===== config.mk =====
export PLATFORM = ihp-sg13g2
export DESIGN_NAME = alu
export DESIGN_NICKNAME = d
export VERILOG_FILES = /design/src/rtl/alu.sv
export SDC_FILE = /design/constraint.sdc
export NUM_CORES = 1
export LEC_CHECK = 0
export ABC_AREA = 1
export BUFFER_PORTS_ARGS = -buffer_cell sg13g2_buf_2
export CAP_MARGIN = 15
export CORE_UTILIZATION = 51
export CTS_CLUSTER_DIAMETER = 50
export DETAILED_ROUTE_END_ITERATION = 10
export PLACE_DENSITY = 0.69
export SYNTH_ARGS = -nofsm -noshare
export SYNTH_HDL_FRONTEND = slang
export SYNTH_SLANG_ARGS = --single-unit

===== constraint.sdc =====
create_clock -name clk -period 3.1 [get_ports clk]
set_input_delay 0.31 -clock clk [delete_from_list [all_inputs] [get_ports clk]]
set_output_delay 0.31 -clock clk [all_outputs]
set_load 0.02 [all_outputs]

===== src/rtl/alu.sv =====
// ---------------------------------------------------------------------------
// alu -- 32-bit RV32I-style ALU with registered result and branch flags.
//
// Ports:
//   clk         in   1   rising-edge clock
//   rst_n       in   1   asynchronous active-low reset
//   en          in   1   capture enable; outputs update only when high
//   A           in  32   operand A (rs1 or PC)
//   B           in  32   operand B (rs2 or immediate)
//   aluControl  in   4   operation select (see alu_op_t)
//   aluResult   out 32   registered result
//   zero        out  1   registered: captured aluResult == 0
//   beq/bne/blt/bge/bltu/bgeu  out 1 each  registered branch-compare flags
// ---------------------------------------------------------------------------
module alu (
    input  logic        clk,
    input  logic        rst_n,
    input  logic        en,
    input  logic [31:0] A,
    input  logic [31:0] B,
    input  logic [3:0]  aluControl,
    output logic [31:0] aluResult,
    output logic        zero,
    output logic        beq,
    output logic        bne,
    output logic        blt,
    output logic        bge,
    output logic        bltu,
    output logic        bgeu
);

    typedef enum logic [3:0] {
        OP_ADD   = 4'h0,
        OP_SUB   = 4'h1,
        OP_AND   = 4'h2,
        OP_OR    = 4'h3,
        OP_XOR   = 4'h4,
        OP_SLT   = 4'h5,
        OP_SLTU  = 4'h6,
        OP_LUI   = 4'h7,
        OP_AUIPC = 4'h8,
        OP_PASSB = 4'h9,
        OP_SLL   = 4'hA,
        OP_SRA   = 4'hB,
        OP_SRL   = 4'hC
    } alu_op_t;

    alu_op_t     op;
    logic [4:0]  shamt;
    logic        lt_s;
    logic        lt_u;
    logic        eq;
    logic [31:0] result_next;

    assign op    = alu_op_t'(aluControl);
    assign shamt = B[4:0];
    assign eq    = (A == B);
    assign lt_s  = ($signed(A) < $signed(B));
    assign lt_u  = (A < B);

    always_comb begin
        result_next = '0;
        case (op)
            OP_ADD:   result_next = A + B;
            OP_SUB:   result_next = A - B;
            OP_AND:   result_next = A & B;
            OP_OR:    result_next = A | B;
            OP_XOR:   result_next = A ^ B;
            OP_SLT:   result_next = {31'd0, lt_s};
            OP_SLTU:  result_next = {31'd0, lt_u};
            OP_LUI:   result_next = B;
            OP_AUIPC: result_next = A + B;
            OP_PASSB: result_next = B;
            OP_SLL:   result_next = A << shamt;
            OP_SRA:   result_next = $signed(A) >>> shamt;
            OP_SRL:   result_next = A >> shamt;
            // 0xD-0xF are reserved and yield a defined zero
            default:  result_next = '0;
        endcase
    end

    always_ff @(posedge clk or negedge rst_n) begin
        if (!rst_n) begin
            aluResult <= '0;
            zero      <= 1'b0;
            beq       <= 1'b0;
            bne       <= 1'b0;
            blt       <= 1'b0;
            bge       <= 1'b0;
            bltu      <= 1'b0;
            bgeu      <= 1'b0;
        end else if (en) begin
            aluResult <= result_next;
            // zero reflects the value being captured, not the held one
            zero      <= (result_next == '0);
            beq       <= eq;
            bne       <= !eq;
            blt       <= lt_s;
            bge       <= !lt_s;
            bltu      <= lt_u;
            bgeu      <= !lt_u;
        end
    end

endmodule


== Yosys cells after proc, flatten, opt, wreduce, memory -nomap -nowiden ==
Cells that the tools add are included.
Widths: inputs -> output; s select.
Storage, ports and cells
  bits in registers: 39
  input port bits: 71
  output and inout bits: 39
  word-level logic and storage cells: 39
Operators by class
  shifts and indexed selects: 3
  reduce and logical (&&, ||, !) cells: 7
  multiplexer cells: 1
  bitwise logic cells: 3
  order comparisons: 2
  equal/unequal tests: 13
  add/subtract/negate cells: 2
Operators by type and width (count)
  $pmux 32 s11: 1
  $lt 32x32->1: 2
  $add 32x32->32: 1
  $and 32x32->32: 1
  $eq 32x32->1: 1
  $logic_not 32->1: 1
  $or 32x32->32: 1
  $shl 32x5->32: 1
  $shr 32x5->32: 1
  $sshr 32x5->32: 1
  $sub 32x32->32: 1
  $xor 32x32->32: 1
  $eq 4x4->1 const B: 5
  $eq 4x3->1 const B: 4
  $eq 4x2->1 const B: 2
  $eq 4x1->1 const B: 1
  $logic_not 4->1: 1
  $reduce_or 2->1: 2
  $logic_not 1->1: 3

== Longest topological paths before layout ==
Gate-level depths: netlist of run 1.
  word-level depth: 4
  depth in mapped cells: 37
  mapped depth without buffers: 35

== Worst setup path after synthesis of run 1 ==
OpenSTA, ideal clock, no wires.
  kind: input port to flip-flop
  start: input B[0]
  end: register zero
  data arrival time: 2.324 ns
  buffers on the path: 6
  required time: 2.983 ns
  setup time: 0.117 ns
  stages: 27
  slack: 0.659 ns
  path through: buf_8 -> buf_16 -> inv_2 -> buf_8 -> buf_16 -> buf_4 -> buf_2 -> a21oi_1 -> nand2b_1 -> o21ai_1 -> nand2_1 -> o21ai_1 -> a21o_1 -> a221oi_1 -> nor2_1 -> nor3_1 -> nor2b_1 -> nand2_1 -> nor3_1 -> nand2_1 -> nor3_1 -> nand3_1 -> nor2_1 -> nand3_1 -> nor3_2 -> nand2_2 -> nand2_2
Between the ends
  word-level cells in the longest chain between the ends: 3
RTL lines
  start, declared: RTL line 20  | input logic [31:0] B,
  $sub 32x32->32, or another cell as far along: RTL line 65  | OP_SUB: result_next = A - B;
  $pmux 32 s11 *: RTL line 63  | case (op)
  $logic_not 32->1 *: RTL line 95  | zero <= (result_next == '0);
  end signal, assigned: RTL line 95
  end, declared: RTL line 23  | output logic zero,
Every way passes the cells marked *; elsewhere a longest branch is shown, timed or not.
A chain may end at the register's enable or synchronous reset.

== Worst setup path after layout of run 1 ==
Same ends and word-level chain as after synthesis.

==> results of run 1 <==
==> metal layers <==
layer | GRT usage, % | vias to the layer above | routed length (um)
Metal4 | 0.756 | 39 | 5000
Metal2 | 32.7 | 5479 | 22000
Metal3 | 22.2 | 781 | 22600
Metal5 | 0 | - | 231
Metal1 | - | 5991 | -
==> worst max-delay path, delay by kind of cell <==
kind	cells	cell delay, ns
XOR/XNOR	1	0.10
AO/OA/AOI/OAI	2	0.19
buffers and inverters	4	0.43
AND/OR/NAND/NOR	25	1.92
==> metrics by stage <==
step                      setup WS, ns  utilization [%]  power (mW)  hold WS, ns  std cells
after floorplan                  0.659                -        1.46        0.331       1736
after global placement         -0.0185             54.4        1.73        0.286       1868
after detailed placement       -0.0913             54.4        1.75        0.286       1870
after CTS                       0.0893             55.1        2.10        0.295       1880
after global routing           0.00365             55.5        2.24        0.307       1887
final                            0.187             55.5        2.12        0.294       1887
==> what timing repair did <==
item	CTS	global route
resized for setup	0	16
hold endpoints to repair	0	0
endpoints found under the setup margin	0	1
setup buffers	0	7
==> final timing paths <==
path,to,start
setup / recovery,zero,B[0]
hold reg to reg,aluResult[22],aluResult[22]
min in group asynchronous,aluResult[14],rst_n
max in group asynchronous,aluResult[6],rst_n
hold / removal,aluResult[22],aluResult[22]
setup reg to reg,aluResult[8],aluResult[8]
==> final cells by class <==
cell class | count | area share (%)
Clock inverter | 1 | 0.0305
Sequential cell | 39 | 10.7
Inverter | 215 | 7.03
Clock buffer | 9 | 1.19
Timing Repair Buffer | 271 | 12.9
Multi-Input combinational cell | 1352 | 68.2
==> cells by family (layout without fill, tap and decap cells) <==
family          after synthesis  in the layout  synth area share [%]
compound gates              414            414                  24.2
xor+xnor                      7              7                 0.605
flops                        39             39                  11.4
simple gates                900            900                  43.9
mux                          31             31                  3.36
buf+inv                     345            496                  16.6
==> registers in the layout (all words and copies together) (netlist names) <==
register,cells
aluResult,32
beq,1
bge,1
bgeu,1
blt,1
bltu,1
bne,1
zero,1
==> cells in the final DEF (no fill, tap or decap), types with 18 or more instances in the layout <==
cell      netlist  layout
inv_2          26      25
nand3_1       114     114
dfrbpq_1       39      39
nor2_1        216     214
buf_2          29     123
and2_1         18      18
a21oi_1       190     185
buf_1          63     139
nor3_1         26      24
nor2b_1        25      25
inv_1         184     185
nand2b_1       45      45
nand2_2        62      63
a221oi_1       33      33
o21ai_1       133     133
mux2_1         30      30
a22oi_1        46      46
nand2_1       346     345
==> power breakdown <==
| group | internal [mW] | switching [mW] | total (mW) |
|---|---|---|---|
| registers | 0.765 | 0.0235 | 0.789 |
| clock network | 0.214 | 0.135 | 0.350 |
| logic | 0.342 | 0.643 | 0.986 |
==> run metrics, run 1 <==
Synth Instances=1736; HPWL Detailed=43400 um; max-fanout violation count=0; Clock transition at path regs=0.03 ns; Worst setup EP type=flip-flop; Seq/Total Area, Yosys=11.4%; share of layout cells above drive strength 1=14.2%; TNS Setup=0 ns; FF-to-FF path depth=1; Post-DP Area=17500 um2; worst skew pair latency=0.17 ns; Final Cycle Share=94.0%; initial antenna violation count=0; Clock Sinks=39; Die Y=217 um; worst hold stages=2; RSZ-0062 raised after global routing=no; GRT Residual Overflow=0; register area=1910 um2; Synth top area share=14.9%; maximum clock path buffer count=2; Synth area leader=nand2_1; worst hold path class=flip-flop to flip-flop; multi-input logic area=12200 um2; PD cells=119 nW/um2; most used cell, CP=nand2_2; antenna viol nets, final=0; mapped cell area=16800 um2; DRT iter0 DRCs=1169; RD Place Congestion=0.607; Std-Cell Core Area=32100 um2; num rows=47; Avg WL per Cell=26.4 um; Worst EP arrival=2.97 ns; cell area after layout=17900 um2; CP Class=input pin to flip-flop; number of library cell types mapped by synthesis=38; die width=217 um; YS warnings=1; final setup fails=0; number of synthesized register bits=39; vias per cell=6.51; first-pass GRT wire length=75500 um; H-tree depth=3; vias in the first global route=11400; Primary FF master, synth=dfrbpq_1; leak pwr=941 nW; Worst Setup Start Kind=input pin; Slew Viols, Final=0; port buffer count=109; Total Wirelength=49900 um; Post-Route Skew=0 ns; CP Max Fanout=8; area grow syn2layout=6.21%; syn avg cell area=9.68 um2; fmax=343 MHz; Final Net Count=1959; status=finished clean; ant diodes=0; Rel. slew slack=79.2%; CTS tree=done; flop-to-flop setup slack=2.67 ns; GRT Overall Usage=13.6%; maxcap violations=0; Critical-path top delay cell=nor4_2; Die ar.=46900 um2; crit-path max cell delay=0.17 ns; Initial DRT Pass Iterations=5; Residual DRC=0; commonest cells in the netlist=nand2_1, nor2_1, a21oi_1, inv_1, o21ai_1; root buffer cell=buf_8; VDD IR-drop max=2.24 mV; WP data required=3.16 ns; count leader, synth=nand2_1; Area contributors post-synth=nand2_1, dfrbpq_1, a21oi_1; Synthesized Nets=1807; final hold vios=0; IO Count=110; n_taps=0; pin count of the biggest net entering global routing=9; FILL cells=2090; # hold bufs at CTS=0; post-layout minimum cycle time=2.91 ns; total CTS buffers=9; Slew @ Worst Pin=0.521 ns; DR vias=12300; Initial Util=52.3%
No activity file was read; power rests on OpenSTA's default activity.
==> run 2: changes to the inputs <==
PLACE_DENSITY = unset   (was 0.69)
PLACE_DENSITY_LB_ADDON = 0.12   (was unset)
==> run 2 against run 1 <==
  * Fmax rose by 0.28%
  * Wire length up 1.3%
  * Non-clock buffer count fell by 9
  * Combinational power about the same
  * Clock power is 1% lower
  * Via count down 0.90%
  * Clock skew unchanged
  * Critical path type unchanged
==> run metrics, run 2 (synthesis gave the netlist of run 1 again) <==
status=finished clean; Post-Route Skew=0 ns; vias per cell=6.49; most frequent cells in the layout=nand2_1, nor2_1, a21oi_1; IO Count=110; Hold Slack=0.294 ns; port buffer count=109; die width=217 um; first-pass GRT wire length=76700 um; Final Cycle Share=93.7%; most used cell, CP=nand2_2; Worst EP arrival=2.96 ns; pin count of the biggest net entering global routing=9; Initial Util=52.3%; antenna viol nets, final=0; Avg WL per Cell=26.9 um; total CTS buffers=9; VDD IR-drop max=2.41 mV; H-tree depth=3; Die Y=217 um; most common cell after layout, fill and taps aside=nand2_1; Post-DP Area=17500 um2; Residual DRC=0; root buffer cell=buf_8; leak pwr=937 nW; Clock Sinks=39; max FFs per register=32; worst hold path class=flip-flop to flip-flop; Std-Cell Core Area=32100 um2; ant diodes=0; final core occ=55.3%; cell area after layout=17800 um2; max-fanout violation count=0; Worst Setup Start Kind=input pin; Slew @ Worst Pin=0.529 ns; DRT iter0 DRCs=1229; HPWL Detailed=44200 um; post-layout minimum cycle time=2.90 ns; setup ws final=0.195 ns; GRT Residual Overflow=0; final setup fails=0; worst skew pair latency=0.17 ns; share of layout cells above drive strength 1=14.0%; crit-path max cell delay=0.15 ns; Worst setup EP type=flip-flop; n_taps=0; Initial DRT Pass Iterations=5; PD cells=119 nW/um2; initial antenna violation count=0; Final Net Count=1950; Critical-path top delay cell=nor4_2; Rel. slew slack=78.9%; area grow syn2layout=5.73%; Slew Viols, Final=0; DR vias=12200; final hold vios=0; RD Place Congestion=0.635; CP Class=input pin to flip-flop; fmax=344 MHz; num rows=47; pre-CTS setup slack=-0.0471 ns; Die ar.=46900 um2; maxcap violations=0; CP Max Fanout=8; Total Wirelength=50600 um; CTS tree=done; vias in the first global route=11500; FILL cells=2143; maximum clock path buffer count=2; # hold bufs at CTS=0; Most flops, register=aluResult; WP data required=3.15 ns; Clock transition at path regs=0.03 ns; GRT Overall Usage=13.9%
[run 2: cell count changes in the layout (fill, tap and decap cells not counted), moves of 2 or more]
cell,delta
a21oi_1,+3
buf_1,-7
a21oi_2,-3
buf_2,-2
[run 2: timing repair]
| item | in CTS | in global routing |
|---|---|---|
| resized for setup | 0 | 10 |
| setup endpoints to repair | 0 | 1 |
| setup buffers | 0 | 2 |
[run 2: final timing paths]
path	startpoint	to	slack [ns]	depth (start not counted)
min in group asynchronous	rst_n	aluResult[12]	0.36	1
min reg2reg	aluResult[27]	aluResult[27]	0.29	2
max in group asynchronous	rst_n	aluResult[22]	2.22	3
max	B[0]	zero	0.20	32
max reg2reg	aluResult[2]	aluResult[2]	2.67	2
min	aluResult[27]	aluResult[27]	0.29	2
[run 2: final cells by class]
type | instances | area [um2] | share of cell area [%]
Multi-Input combinational cell | 1352 | 12200 | 68.4
Timing Repair Buffer | 262 | 2240 | 12.6
Sequential cell | 39 | 1910 | 10.8
Inverter | 215 | 1250 | 7.04
Clock buffer | 9 | 212 | 1.19
Clock inverter | 1 | 5.44 | 0.0306
[run 2: layer usage]
layer   global-route usage (%)  wire length (um)  vias to the layer above
Metal4                   0.504              4760                       12
Metal5                       0                42                        -
Metal1                       -                 -                     5972
Metal2                    33.8             22900                     5497
Metal3                    22.5             22800                      699
[run 2: through the flow]
stage | TNS (ns) | cells | total power [mW]
3_5_place_dp | -0.0471 | 1866 | 1.75
2_1_floorplan | 0 | 1736 | 1.46
5_1_grt | -0.00594 | 1878 | 2.25
6_report | 0 | 1878 | 2.12
4_1_cts | 0 | 1876 | 2.10
3_3_place_gp | -0.0330 | 1866 | 1.74
[run 2: critical path: cells and delay by family]
family	cells	cell delay [ns]
AO/OA/AOI/OAI	2	0.20
AND/OR/NAND/NOR	25	1.90
XOR/XNOR	1	0.11
buffers and inverters	4	0.42
[run 2: report_power, final]
part	internal (mW)	switching [mW]
Combinational	0.342	0.645
Sequential	0.765	0.0230
Clock	0.214	0.131
==> run 3: changes to the inputs <==
CORE_UTILIZATION = 64   (was 51)
SLEW_MARGIN = 20   (was unset)
==> run 3 against run 2 <==
  * Critical endpoint unchanged
  * Highest routed layer unchanged
  * First-iteration DRC count increased by 9.5%
  * Setup slack improved by 0.026 ns
  * Wire length fell by 3.2%
  * Global-route usage is 2.4 points higher
  * Sequential share of layout area about the same
  * Cell area decreased by 0.43%
  * Hold slack got worse by 0.00078 ns
  * Largest cell class unchanged
  * Non-clock buffer count grew 2
==> run metrics, run 3 (synthesis gave the netlist of run 1 again) <==
P_int=1.32 mW; cell area after layout=17700 um2; pin count of the biggest net entering global routing=9; Slew Viols, Final=0; share of layout cells above drive strength 1=13.4%; PD cells=119 nW/um2; ant diodes=0; WP data required=3.15 ns; DRT iter0 DRCs=1346; Std-Cell Core Area=25700 um2; total CTS buffers=9; antenna viol nets, final=0; Worst Setup Start Kind=input pin; Worst setup EP type=flip-flop; post-layout minimum cycle time=2.88 ns; Die Y=197 um; VDD IR-drop max=3.13 mV; max FFs per register=32; Initial DRT Pass Iterations=5; TNS Setup=0 ns; IO Count=110; Die ar.=38800 um2; area grow syn2layout=5.28%; Post-DP Area=17400 um2; Most flops, register=aluResult; maxcap violations=0; vias per cell=6.65; Final Cycle Share=92.9%; most frequent cells in the layout=nand2_1, nor2_1, a21oi_1; HPWL Detailed=42300 um; DR vias=12500; Clock Sinks=39; RSZ-0062 raised after global routing=no; Combinational Power Share=46.3%; port buffer count=109; worst skew pair latency=0.17 ns; Rel. slew slack=78.9%; most used cell, CP=nand2_2; Final Net Count=1952; sequential share of power=37.4%; Hold Slack=0.293 ns; Clock transition at path regs=0.03 ns; die width=197 um; worst hold path class=flip-flop to flip-flop; Clock Power Share=16.3%; leak pwr=554 nW; root buffer cell=buf_8; status=finished clean; maximum clock path buffer count=2; DR WL Metal3=21600 um; Residual DRC=0; Total Wirelength=48900 um; CTS tree=done; Psw=797 uW; GRT Residual Overflow=0; RD Place Congestion=0.595; final setup fails=0; FILL cells=1550; final core occ=68.9%; Slew @ Worst Pin=0.530 ns; CP Max Fanout=8; most common cell after layout, fill and taps aside=nand2_1; crit-path max cell delay=0.15 ns; GRT Overall Usage=16.3%; Avg WL per Cell=26.0 um; Post-Route Skew=0 ns; Metal2 wire length=21200 um; flop-to-flop setup slack=2.66 ns; Design Power=2.11 mW; vias in the first global route=11500; final hold vios=0; H-tree depth=3; initial antenna violation count=0; CP Class=input pin to flip-flop; Metal4 wire len=5740 um; first-pass GRT wire length=74300 um; Max Used Layer=Metal5; max-fanout violation count=0; Initial Util=65.5%; n_taps=0; Sw Share=37.7%; fmax=347 MHz; num rows=42; Critical-path top delay cell=nor2b_2; Worst EP arrival=2.93 ns
[run 3: power by group through the flow]
stage	logic, mW	registers (mW)	clock network (mW)
after global placement	0.929	0.795	0
after CTS	0.948	0.791	0.352
after floorplan	0.630	0.832	0
after detailed placement	0.943	0.796	0
after global routing	1.06	0.796	0.370
final	0.978	0.791	0.346
[run 3: final timing paths]
path,end,cells after the start,from
max in group asynchronous,aluResult[5],3,rst_n
setup reg to reg,aluResult[4],1,aluResult[4]
hold reg to reg,aluResult[21],2,aluResult[21]
setup / recovery,zero,32,B[0]
hold / removal,aluResult[21],2,aluResult[21]
min in group asynchronous,bne,1,rst_n
[run 3: area by class of cell]
class | instances | area (um2) | area share, %
sequential | 39 | 1910 | 10.8
clock inverter | 1 | 5.44 | 0.0308
multi-input combinational | 1352 | 12100 | 68.5
timing repair buffer | 264 | 2190 | 12.4
inverter | 215 | 1250 | 7.07
clock buffer | 9 | 212 | 1.20
[run 3: what timing repair did]
item                                    in CTS  in global routing
setup buffers                                0                  3
hold buffers                                 0                  0
endpoints found under the setup margin       0                  1
gates resized for setup                      0                  5
[run 3: worst max-delay path, delay by kind of cell]
kind	cells	cell delay [ns]
xor+xnor	1	0.11
compound gates	2	0.21
buf+inv	4	0.42
simple gates	25	1.86
[run 3: per-layer routing]
layer   vias to the layer above  global-route usage, %
Metal1                     6002                      -
Metal2                     5598                   39.1
Metal3                      856                   26.0
Metal4                       42                   1.32
Metal5                        -                  0.171
[run 3: through the flow]
| stage | std cells | setup slack (ns) |
|---|---|---|
| final | 1880 | 0.221 |
| after global routing | 1880 | 0.0102 |
| after CTS | 1877 | 0.186 |
| after detailed placement | 1867 | 0.00573 |
| after global placement | 1867 | 0.0625 |
| after floorplan | 1736 | 0.659 |
